### src/rtl/bsl_bus_pkg.sv
// Shared types and helpers for the tri-state bus receiver: FSM encoding,
// bus polarity restore and FIFO count width.
package bsl_bus_pkg;

   localparam int unsigned BSL_MAX_W = 64;

   typedef enum logic [1:0] {
      ST_IDLE = 2'd0,
      ST_WAIT = 2'd1,
      ST_ACK  = 2'd2
   } bsl_state_e;

   // Occupancy counter must represent 0..depth inclusive.
   function automatic int unsigned bsl_cnt_w(input int unsigned depth);
      return 32'($clog2(depth)) + 32'd1;
   endfunction

   // Undo the inverting bus-driver cells when the bus carries ~data.
   function automatic logic [BSL_MAX_W-1:0] bsl_restore(input logic inv,
                                                        input logic [BSL_MAX_W-1:0] bus);
      return inv ? ~bus : bus;
   endfunction

endpackage

### src/rtl/bsl_sync_fifo.sv
// Show-ahead synchronous FIFO: registered head word, valid, full and count.
// Push is ignored when full, pop is ignored when empty.
module bsl_sync_fifo
   import bsl_bus_pkg::*;
#(
   parameter int unsigned WIDTH = 8,
   parameter int unsigned DEPTH = 4
) (
   input  logic                          clk,
   input  logic                          rst_n,
   input  logic                          push_i,
   input  logic                          pop_i,
   input  logic [WIDTH-1:0]              wdata_i,
   output logic [WIDTH-1:0]              head_o,
   output logic                          valid_o,
   output logic                          full_o,
   output logic [bsl_cnt_w(DEPTH)-1:0]   count_o
);

   localparam int unsigned PTR_W = $clog2(DEPTH);
   localparam int unsigned CNT_W = bsl_cnt_w(DEPTH);

   logic [WIDTH-1:0] mem_q [DEPTH];
   logic [PTR_W-1:0] wr_ptr_q, wr_ptr_d;
   logic [PTR_W-1:0] rd_ptr_q, rd_ptr_d;
   logic [PTR_W-1:0] rd_nxt_c;
   logic [CNT_W-1:0] count_q, count_d;
   logic [WIDTH-1:0] head_q, head_d;
   logic             valid_q, valid_d;
   logic             full_q, full_d;
   logic             push_c, pop_c;

   // Next-state: pointers, occupancy and the registered head word.
   always_comb begin
      push_c   = push_i & ~full_q;
      pop_c    = pop_i & valid_q;
      rd_nxt_c = rd_ptr_q + PTR_W'(1);
      wr_ptr_d = push_c ? (wr_ptr_q + PTR_W'(1)) : wr_ptr_q;
      rd_ptr_d = pop_c ? rd_nxt_c : rd_ptr_q;
      count_d  = count_q;
      if (push_c && !pop_c) begin
         count_d = count_q + CNT_W'(1);
      end else if (!push_c && pop_c) begin
         count_d = count_q - CNT_W'(1);
      end
      valid_d = (count_d != '0);
      full_d  = (count_d == CNT_W'(DEPTH));
      head_d  = head_q;
      // A single-entry pop that coincides with a push hands over to the new word.
      if (count_d == '0) begin
         head_d = '0;
      end else if (pop_c) begin
         head_d = (count_q == CNT_W'(1)) ? wdata_i : mem_q[rd_nxt_c];
      end else if (!valid_q) begin
         head_d = wdata_i;
      end
   end

   always_ff @(posedge clk or negedge rst_n) begin
      if (!rst_n) begin
         wr_ptr_q <= '0;
         rd_ptr_q <= '0;
         count_q  <= '0;
         head_q   <= '0;
         valid_q  <= 1'b0;
         full_q   <= 1'b0;
      end else begin
         wr_ptr_q <= wr_ptr_d;
         rd_ptr_q <= rd_ptr_d;
         count_q  <= count_d;
         head_q   <= head_d;
         valid_q  <= valid_d;
         full_q   <= full_d;
      end
   end

   // Storage needs no reset; occupancy decides what is visible.
   always_ff @(posedge clk) begin
      if (push_c) begin
         mem_q[wr_ptr_q] <= wdata_i;
      end
   end

   assign head_o  = head_q;
   assign valid_o = valid_q;
   assign full_o  = full_q;
   assign count_o = count_q;

endmodule

### src/rtl/bsl_bus_rx.sv
// Receiver for the shared inverting tri-state bus: 4-phase STB/ACK handshake,
// polarity restore and a show-ahead FIFO toward the core.
module bsl_bus_rx
   import bsl_bus_pkg::*;
#(
   parameter int unsigned WIDTH  = 8,
   parameter int unsigned DEPTH  = 4,
   parameter bit          INVERT = 1'b1
) (
   input  logic                          CLK,
   input  logic                          RSTB,
   input  logic [WIDTH-1:0]              BUS_IN,
   input  logic                          BUS_STB,
   output logic                          BUS_ACK,
   output logic [WIDTH-1:0]              RX_DATA,
   output logic                          RX_VALID,
   input  logic                          RX_READY,
   output logic [bsl_cnt_w(DEPTH)-1:0]   RX_COUNT,
   output logic                          PROTO_ERR,
   input  logic                          CLR_ERR
);

   bsl_state_e       state_q, state_d;
   logic             ack_q, ack_d;
   logic             err_q, err_d;
   logic             err_set_c;
   logic             push_c;
   logic             full_c;
   logic [WIDTH-1:0] word_c;

   assign word_c = WIDTH'(bsl_restore(INVERT, BSL_MAX_W'(BUS_IN)));

   // Handshake next-state; a full FIFO parks the strobe in WAIT without ACK.
   always_comb begin
      state_d   = state_q;
      ack_d     = ack_q;
      push_c    = 1'b0;
      err_set_c = 1'b0;
      case (state_q)
         ST_IDLE: begin
            if (BUS_STB) begin
               if (!full_c) begin
                  push_c  = 1'b1;
                  ack_d   = 1'b1;
                  state_d = ST_ACK;
               end else begin
                  state_d = ST_WAIT;
               end
            end
         end
         ST_WAIT: begin
            if (!BUS_STB) begin
               err_set_c = 1'b1;
               state_d   = ST_IDLE;
            end else if (!full_c) begin
               push_c  = 1'b1;
               ack_d   = 1'b1;
               state_d = ST_ACK;
            end
         end
         ST_ACK: begin
            if (!BUS_STB) begin
               ack_d   = 1'b0;
               state_d = ST_IDLE;
            end
         end
         default: begin
            ack_d   = 1'b0;
            state_d = ST_IDLE;
         end
      endcase
      err_d = err_set_c ? 1'b1 : (CLR_ERR ? 1'b0 : err_q);
   end

   always_ff @(posedge CLK or negedge RSTB) begin
      if (!RSTB) begin
         state_q <= ST_IDLE;
         ack_q   <= 1'b0;
         err_q   <= 1'b0;
      end else begin
         state_q <= state_d;
         ack_q   <= ack_d;
         err_q   <= err_d;
      end
   end

   bsl_sync_fifo #(
      .WIDTH (WIDTH),
      .DEPTH (DEPTH)
   ) u_fifo (
      .clk     (CLK),
      .rst_n   (RSTB),
      .push_i  (push_c),
      .pop_i   (RX_READY),
      .wdata_i (word_c),
      .head_o  (RX_DATA),
      .valid_o (RX_VALID),
      .full_o  (full_c),
      .count_o (RX_COUNT)
   );

   assign BUS_ACK   = ack_q;
   assign PROTO_ERR = err_q;

endmodule

### config.mk
export PLATFORM = asap7
export DESIGN_NAME = bsl_bus_rx
export DESIGN_NICKNAME = d
export VERILOG_FILES = /design/src/rtl/bsl_bus_pkg.sv /design/src/rtl/bsl_sync_fifo.sv /design/src/rtl/bsl_bus_rx.sv
export SDC_FILE = /design/constraint.sdc
export NUM_CORES = 1
export LEC_CHECK = 0
export ABC_AREA = 0
export BUFFER_PORTS_ARGS = -buffer_cell BUFx3_ASAP7_75t_R
export CAP_MARGIN = 20
export CORE_MARGIN = 1
export CORE_UTILIZATION = 60
export CORNER = WC
export CTS_BUF_LIST = BUFx8_ASAP7_75t_R
export DETAILED_ROUTE_END_ITERATION = 8
export GPL_TIMING_DRIVEN = 0
export PLACE_DENSITY = 0.83
export SLEW_MARGIN = 5
export SYNTH_ARGS = -nofsm -noshare
export SYNTH_HDL_FRONTEND = slang
export SYNTH_SLANG_ARGS = --single-unit
### constraint.sdc
# times in ps, capacitances in fF
create_clock -name CLK -period 430 [get_ports CLK]
set_input_delay 43 -clock CLK [delete_from_list [all_inputs] [get_ports CLK]]
set_output_delay 43 -clock CLK [all_outputs]
set_load 0.5 [all_outputs]
==> results of run 1 <==
-- through the flow --
step | setup TNS (ps) | utilization | hold WS, ps
after floorplan | 0 | - | 14.75
after global placement | -18.73 | 0.6887 | 56.68
after detailed placement | -55.24 | 0.6887 | 57.33
after CTS | 0 | 0.7142 | 0.3545
after global routing | -49.11 | 0.7300 | 5.409
final | 0 | 0.7300 | 5.375
-- timing repair --
action / 4_1_cts / 5_1_grt
endpoints found under the setup margin: 8 / 8
setup buffers: 2 / 7
resized for setup: 0 / 2
hold buffers: 2 / 2
hold endpoints to repair: 22 / 6
pin swaps: 0 / 3
-- registers in the layout, indices dropped and copies added, names as in the netlist --
name	flops
u_fifo.mem_q	32
u_fifo.head_o	8
u_fifo.count_o	3
state_q	2
u_fifo.rd_ptr_q	2
u_fifo.wr_ptr_q	2
BUS_ACK	1
PROTO_ERR	1
u_fifo.full_o	1
u_fifo.valid_o	1
-- final cells by class --
type,count,area [um2]
multi-input combinational,173,17.34
sequential,53,17.29
fill,326,16.66
timing repair buffer,39,3.383
inverter,45,1.983
tap,58,1.691
buffer,16,1.254
clock buffer,6,1.050
tie,21,0.9185
clock inverter,2,0.1604
-- power breakdown --
group | internal (mW) | switching (mW) | total (mW) | leakage, nW
combinational | 0.177 | 0.131 | 0.308 | 281
clock | 0.0389 | 0.0379 | 0.0769 | 22.3
sequential | 0.212 | 0.0378 | 0.250 | 155
total | 0.428 | 0.206 | 0.635 | 458
-- critical path: cells and delay by family (launching register included) --
| kind | cells | cell delay (ps) |
|---|---|---|
| and+or+nand+nor | 4 | 202 |
| DFF | 1 | 117 |
| AOI/OAI and AO/OA | 1 | 44 |
| buffers and inverters | 1 | 31 |
-- kinds of logic (layout without fill, tap and decap cells) --
kind of cell,Yosys count,count (layout)
XOR/XNOR,6,6
AO/OA/AOI/OAI,60,60
other,1,21
buffers and inverters,61,108
AND/OR/NAND/NOR,107,107
flip-flops,53,53
-- per-layer routing --
metal,wire length (um),track usage
M4,76,0.02357
M3,366,0.1870
M7,0,0
M6,0,0
M2,248,0.1993
M5,29,0.03236
-- cell usage after synthesis, types with 6 or more instances --
| master | n | share of area |
|---|---|---|
| AND3x1 | 6 | 0.014 |
| OA211x2 | 17 | 0.053 |
| BUFx2 | 14 | 0.027 |
| DFFHQNx1 | 32 | 0.25 |
| OA21x2 | 35 | 0.095 |
| NAND2x1 | 58 | 0.13 |
| XNOR2x2 | 6 | 0.026 |
| DFFASRHQNx1 | 21 | 0.21 |
| OR3x1 | 22 | 0.051 |
| INVx1 | 44 | 0.051 |
| AND4x2 | 8 | 0.025 |
-- worst paths after layout --
path	from	to	slack, ps	depth (start not counted)
min in group asynchronous	RSTB	u_fifo.head_o[3]$_DFFE_PN0P_	20	3
max in group asynchronous	RSTB	u_fifo.count_o[0]$_DFF_PN0_	377	3
worst max-delay path	state_q[1]$_DFFE_PN0P_	u_fifo.head_o[7]$_DFFE_PN0P_	4	6
worst max register to register	state_q[1]$_DFFE_PN0P_	u_fifo.head_o[7]$_DFFE_PN0P_	4	6
worst min register to register	PROTO_ERR$_DFFE_PN0P_	PROTO_ERR$_DFFE_PN0P_	83	1
worst min-delay path	BUS_IN[2]	u_fifo.mem_q[3][2]$_DFFE_PP_	5	3
==> impl_metrics.json, run 1 <==
{
  "outcome": "finished clean",
  "ant_nets": 0,
  "setup_ws_ps": 4.068,
  "synth-compound-area-share": 0.1695,
  "synth_cells": 288,
  "synth_flop_cell": "DFFHQNx1",
  "cts_buffers": 5,
  "vias": 2695,
  "worst_slew_pin_slew_ps": 133.5,
  "p_per_area_nw_per_um2": 14080,
  "synthAdderAreaFrac": 0,
  "clockBufferDepth": 2,
  "p_leak_nw": 458.1,
  "ys_seq_elements": 53,
  "synth-simple-area-share": 0.2589,
  "avgViaCountPerCell": 6.525,
  "overflow": 0,
  "rsz0062_at_grt": "true",
  "syn_area_per_cell_um2": 0.1308,
  "netlist_area_um2": 37.68,
  "die_w_um": 9.924,
  "synthXorXnorAreaFrac": 0.02554,
  "drive_above_1_share": 0.3972,
  "drcViolationCount": 0,
  "std_cell_rows": 29,
  "finalCritPeriodShare": 0.9905,
  "ir_worst_vdd_mv": 3.185,
  "final-setup-viol-count": 0,
  "finalCriticalPeriod_ps": 425.9,
  "dp_slack_ps": -8.154,
  "slew_headroom": 0.5830,
  "gp_congestion": 0.5208,
  "grt_pass1_vias": 2429,
  "cts_tree": "done",
  "wl_um": 721,
  "clkTransAtPathRegs_ps": 29,
  "clkSinkCount": 53,
  "start_util": 0.6103,
  "synth_cell_types": 26,
  "final_cells": 413,
  "grt.total_usage": 0.09083,
  "max_stage_delay_ps": 117,
  "end_kind": "flop",
  "finalClockSkew_ps": 4.377,
  "htreeDepth": 2,
  "cts-root-buf": "BUFx8",
  "fp.coreArea_um2": 61.73,
  "cp_cell_sequence": "AND3x4 -> OR3x2 -> NAND2x1 -> OA211x2 -> BUFx6f -> AND4x2",
  "die-area_um2": 98.49,
  "timing.fmax_ghz": 2.348,
  "synthArstFlopShare": 0.3962,
  "path_class": "flop to flop",
  "drv_cap": 0,
  "final_cell_mix": "NAND2x1, INVx1, OA21x2",
  "critPathRequiredTime_ps": 472,
  "wl_per_cell_um": 1.746,
  "critical_path.startpoint_type": "flop",
  "worstPathMaxFanout": 9,
  "yosys_warnings": 1,
  "die_h_um": 9.924,
  "ios": 27,
  "clk-insertion-delay-late_ps": 71,
  "drv_slew": 0,
  "io_buffers": 26,
  "first_iter_violations": 100,
  "hold_class": "input pin to flop",
  "finalHoldViolations": 0,
  "grt_pass1_wl_um": 1137,
  "n_antenna_cell": 0,
  "hpwl_um": 477.8,
  "final_common_cell": "NAND2x1",
  "grt_max_degree": 22,
  "power_mw": 0.6345,
  "dr.pass1.iters": 4,
  "yosysSeqAreaShare": 0.4590,
  "synth_comb_area_leader": "simple AND/OR/NAND/NOR gates",
  "dpl_cell_area_um2": 42.52,
  "cp_slowest_cell": "DFFASRHQNx1",
  "fin_area_um2": 45.07,
  "post-place-cells": 392,
  "syn_to_final_growth_pct": 19.62,
  "crit_arrival_ps": 468,
  "final_nets": 367
}
Note: power is estimated with default switching activity, not from simulation.
==> inputs of run 2 (changes only) <==
clock period = 530 ps   (was 430 ps; I/O delays follow)
==> impl_metrics.json, run 2 (synthesis gave the netlist of run 1 again) <==
{
  "io_buffers": 26,
  "r2r_end": "u_fifo.head_o[0]$_DFFE_PN0P_",
  "avgViaCountPerCell": 6.612,
  "finalCritPeriodShare": 0.8370,
  "vias": 2658,
  "max_stage_delay_ps": 124,
  "final_nets": 356,
  "start_util": 0.6103,
  "grt_pass1_wl_um": 1133,
  "drv_slew": 0,
  "wl_per_cell_um": 1.734,
  "first_iter_violations": 97,
  "outcome": "finished clean",
  "cp_cell_sequence": "AND3x2 -> OR3x2 -> NAND2x1 -> OA211x2 -> BUFx6f -> AND4x2",
  "finalHoldViolations": 0,
  "dr.pass1.iters": 3,
  "clockBufferDepth": 2,
  "ir_worst_vdd_mv": 2.561,
  "worstPathMaxFanout": 9,
  "htreeDepth": 2,
  "rsz0062_at_grt": "false",
  "final_common_cell": "NAND2x1",
  "hpwl_um": 477.8,
  "cts-root-buf": "BUFx8",
  "clkTransAtPathRegs_ps": 29,
  "finalCriticalPeriod_ps": 443.6,
  "path_class": "flop to flop",
  "die_h_um": 9.924,
  "ant_nets": 0,
  "fin_util": 0.7107,
  "rrSetupSlack_ps": 86,
  "cts_buffers": 5,
  "final-setup-viol-count": 0,
  "worst_slew_pin_slew_ps": 131.9,
  "timing.fmax_ghz": 2.254,
  "std_cell_rows": 29,
  "clkSinkCount": 53,
  "tns_ps": 0,
  "cp_slowest_cell": "DFFASRHQNx1",
  "r2r_cells": 6,
  "cts_setup_buffers": 0,
  "gp_congestion": 0.5208,
  "grtUsagem2": 0.1986,
  "end_kind": "flop",
  "grt.total_usage": 0.09054,
  "drv_cap": 0,
  "final_cells": 402,
  "ios": 27,
  "critPathRequiredTime_ps": 573,
  "n_antenna_cell": 0,
  "m4_usage": 0.02357,
  "final_cell_mix": "NAND2x1, INVx1, OA21x2",
  "r2r_start": "state_q[1]$_DFFE_PN0P_",
  "overflow": 0,
  "grt_busiest_layer": "M2",
  "post-place-cells": 392,
  "die_w_um": 9.924,
  "die-area_um2": 98.49,
  "syn_to_final_growth_pct": 16.45,
  "crit_arrival_ps": 487,
  "finalClockSkew_ps": 3.920,
  "critical_path.startpoint_type": "flop",
  "power_mw": 0.5045,
  "use_m3": 0.1870,
  "max_flop_register": "u_fifo.mem_q",
  "slew_headroom": 0.5878,
  "drive_above_1_share": 0.3750,
  "drcViolationCount": 0,
  "largest_reg_flops": 32,
  "hold_class": "input pin to asynchronous set/reset pin",
  "wl_um": 697,
  "p_leak_nw": 440.1,
  "clk-insertion-delay-late_ps": 70,
  "fp.coreArea_um2": 61.73,
  "grt_max_degree": 22,
  "cts_tree": "done",
  "grt_pass1_vias": 2422,
  "p_per_area_nw_per_um2": 11500
}
## run 2: how the worst max path moves through the flow
stage	startpoint	endpoint	slack, ps	depth (start not counted)
6_report	state_q[1]$_DFFE_PN0P_	u_fifo.head_o[0]$_DFFE_PN0P_	86	6
5_1_grt	state_q[1]$_DFFE_PN0P_	u_fifo.head_o[7]$_DFFE_PN0P_	75	6
4_1_cts	state_q[1]$_DFFE_PN0P_	u_fifo.head_o[0]$_DFFE_PN0P_	89	6
3_5_place_dp	state_q[1]$_DFFE_PN0P_	u_fifo.head_o[3]$_DFFE_PN0P_	92	6
3_3_place_gp	state_q[1]$_DFFE_PN0P_	u_fifo.head_o[2]$_DFFE_PN0P_	97	6
2_1_floorplan	state_q[1]$_DFFE_PN0P_	u_fifo.head_o[0]$_DFFE_PN0P_	119	6
## run 2: repair_timing
action,4_1_cts,5_1_grt
gates resized for setup,0,0
endpoints found under the hold margin,22,0
hold buffers,2,0
## run 2: per-layer routing
metal  share of wire  wire [um]  up-vias
M6                 0          0        0
M3              0.50        346      154
M5             0.042         29        0
M4             0.095         66       31
M7                 0          0        -
M1                 -          -     1016
M2              0.37        255     1457
## run 2: worst max-delay path, delay by kind of cell, from the launching register on
| kind | cells | cell delay (ps) |
|---|---|---|
| AND/OR/NAND/NOR | 4 | 210 |
| flip-flops | 1 | 124 |
| AO/OA/AOI/OAI | 1 | 47 |
| buffers and inverters | 1 | 31 |
## run 2: power breakdown
group / leakage [nW] / internal, mW / switching (mW)
clock network: 22.3 / 0.0315 / 0.0306
registers: 155 / 0.172 / 0.0307
logic: 263 / 0.137 / 0.103
total: 440 / 0.340 / 0.164
## run 2: area by class of cell
class	count	area [um2]
Fill cell	337	17.86
Sequential cell	53	17.29
Multi-Input combinational cell	173	17.10
Timing Repair Buffer	28	2.420
Inverter	45	1.983
Tap cell	58	1.691
Buffer	16	1.254
Clock buffer	6	1.050
Tie cell	21	0.9185
Clock inverter	2	0.1604
## run 2: stage by stage
stage / area [um2] / setup slack (ps) / hold WS [ps]
6_report: 43.87 / 86.37 / 8.144
4_1_cts: 43.87 / 88.84 / 10.37
3_3_place_gp: 42.52 / 97.26 / 66.68
5_1_grt: 43.87 / 74.57 / 8.276
2_1_floorplan: 38.55 / 119.1 / 24.75
3_5_place_dp: 42.52 / 91.85 / 67.33
==> inputs of run 3 (changes only) <==
CORE_UTILIZATION = 55   (was 60)
PLACE_DENSITY = 0.8   (was 0.83)
clock period = 370 ps   (was 530 ps; I/O delays follow)
==> impl_metrics.json, run 3 (synthesis gave the netlist of run 1 again) <==
{
  "overflow": 0,
  "worst_slew_pin_slew_ps": 142.3,
  "cts_buffers": 5,
  "r2r_end": "u_fifo.count_o[1]$_DFF_PN0_",
  "ir_worst_vdd_mv": 4.382,
  "cts-root-buf": "BUFx8",
  "final_cell_mix": "NAND2x1, INVx1, OA21x2",
  "hold-path-cell-count": 3,
  "io_buffers": 26,
  "end_kind": "flop",
  "holdWs_ps": 1.141,
  "hp-start": "BUS_IN[3]",
  "timing.fmax_ghz": 2.490,
  "cp_cell_sequence": "AND3x4 -> OR3x2 -> BUFx3 -> OR2x6 -> OA21x2 -> XNOR2x2",
  "gp_congestion": 0.5163,
  "clkTransAtPathRegs_ps": 28,
  "start_util": 0.5667,
  "drv_slew": 0,
  "worstPathMaxFanout": 5,
  "largest_reg_flops": 32,
  "finalClockSkew_ps": 3.424,
  "finalCritPeriodShare": 1.085,
  "die-area_um2": 105.6,
  "std_cell_rows": 30,
  "setup_ws_ps": -31.55,
  "max_flop_register": "u_fifo.mem_q",
  "ios": 27,
  "grt.total_usage": 0.08488,
  "outcome": "finished with violations",
  "wl_um": 728,
  "first_iter_violations": 35,
  "hold_end": "u_fifo.mem_q[3][3]$_DFFE_PP_",
  "ant_nets": 0,
  "critPathRequiredTime_ps": 411,
  "r2r_start": "state_q[1]$_DFFE_PN0P_",
  "hpwl_um": 471,
  "vias": 2700,
  "drive_above_1_share": 0.4169,
  "grt_pass1_wl_um": 1159,
  "htreeDepth": 2,
  "die_h_um": 10.28,
  "crit_arrival_ps": 442,
  "drcViolationCount": 0,
  "syn_to_final_growth_pct": 23.10,
  "wl_per_cell_um": 1.705,
  "rsz0062_at_grt": "true",
  "grt_max_degree": 22,
  "n_antenna_cell": 0,
  "grt_pass1_vias": 2436,
  "final_common_cell": "NAND2x1",
  "fp.coreArea_um2": 66.48,
  "clk-insertion-delay-late_ps": 70,
  "final-setup-viol-count": 13,
  "clockBufferDepth": 2,
  "r2r_cells": 6,
  "critical_path.startpoint_type": "flop",
  "die_w_um": 10.28,
  "finalCriticalPeriod_ps": 401.5,
  "final_nets": 379,
  "hold_class": "input pin to flop",
  "p_per_area_nw_per_um2": 15980,
  "path_class": "flop to flop",
  "p_leak_nw": 494.6,
  "max_stage_delay_ps": 109,
  "slew_headroom": 0.5553,
  "cp_slowest_cell": "DFFASRHQNx1",
  "tns_ps": -292.3,
  "dr.pass1.iters": 4,
  "failed_checks": "negative setup slack",
  "drv_cap": 0,
  "avgViaCountPerCell": 6.323,
  "clkSinkCount": 53,
  "cts_tree": "done",
  "power_mw": 0.7412,
  "rrSetupSlack_ps": -32,
  "finalHoldViolations": 0
}
## run 3: changes by cell type in the layout (fill, tap and decap cells not counted), sizes merged
| cell | change |
|---|---|
| BUF | +21 |
| INV | +1 |
| OA211 | +1 |
## run 3: area by class of cell
cell class              instances  area, um2
well taps                      60      1.750
plain buffers                  12      1.196
flip-flops and latches         53      17.29
clock buffers                   5     0.8748
repair buffers                 54      4.534
multi-input cells             174      17.69
fillers                       344      20.11
tie cells                      21     0.9185
inverters                      45      1.983
clock inverters                 3     0.1458
## run 3: timing repair
| item | 4_1_cts | 5_1_grt |
|---|---|---|
| endpoints found under the setup margin | 44 | 26 |
| pin swaps | 8 | 10 |
| hold buffers | 5 | 0 |
| setup buffers | 9 | 13 |
| resized for setup | 11 | 7 |
| cloned | 2 | 0 |
| hold endpoints to repair | 23 | 0 |
## run 3: worst max path at each step
stage,startpoint,cells after the start,to,slack (ps)
final,state_q[1]$_DFFE_PN0P_,6,u_fifo.count_o[1]$_DFF_PN0_,-32
after global routing,state_q[1]$_DFFE_PN0P_,5,u_fifo.head_o[6]$_DFFE_PN0P_,-37
after CTS,state_q[1]$_DFFE_PN0P_,6,u_fifo.head_o[6]$_DFFE_PN0P_,-29
after detailed placement,state_q[1]$_DFFE_PN0P_,6,u_fifo.head_o[6]$_DFFE_PN0P_,-65
after global placement,state_q[1]$_DFFE_PN0P_,6,u_fifo.head_o[6]$_DFFE_PN0P_,-63
after floorplan,state_q[1]$_DFFE_PN0P_,6,u_fifo.head_o[0]$_DFFE_PN0P_,-39
## run 3: per-layer routing
layer,track usage,routed length [um],vias up
M7,0,0,-
M6,0,0,0
M5,0.02726,25,0
M4,0.01422,73,27
M3,0.1675,353,187
M2,0.2043,275,1422
M1,-,-,1064
## run 3: worst max-delay path: cells and delay by family (launching register included)
| family | cells | cell delay, ps |
|---|---|---|
| and+or+nand+nor | 3 | 158 |
| DFF | 1 | 109 |
| xor gates and xnor gates | 1 | 42 |
| buffers and inverters | 1 | 37 |
| AOI/OAI and AO/OA | 1 | 26 |
## run 3: stage by stage
step / setup slack (ps) / cells / area [um2] / util
after CTS: -28.99 / 414 / 44.98 / 0.6765
after global placement: -63.13 / 394 / 42.60 / 0.6408
final: -31.55 / 427 / 46.38 / 0.6976
after floorplan: -38.74 / 308 / 38.58 / -
after detailed placement: -64.79 / 394 / 42.60 / 0.6408
after global routing: -37.06 / 427 / 46.38 / 0.6976
## run 3: where the power goes
group          switching (mW)  total, mW  leakage (nW)  internal (mW)
clock network          0.0405     0.0780          17.9         0.0375
logic                   0.157      0.374           322          0.217
registers              0.0430      0.289           155          0.246
total                   0.240      0.741           495          0.500
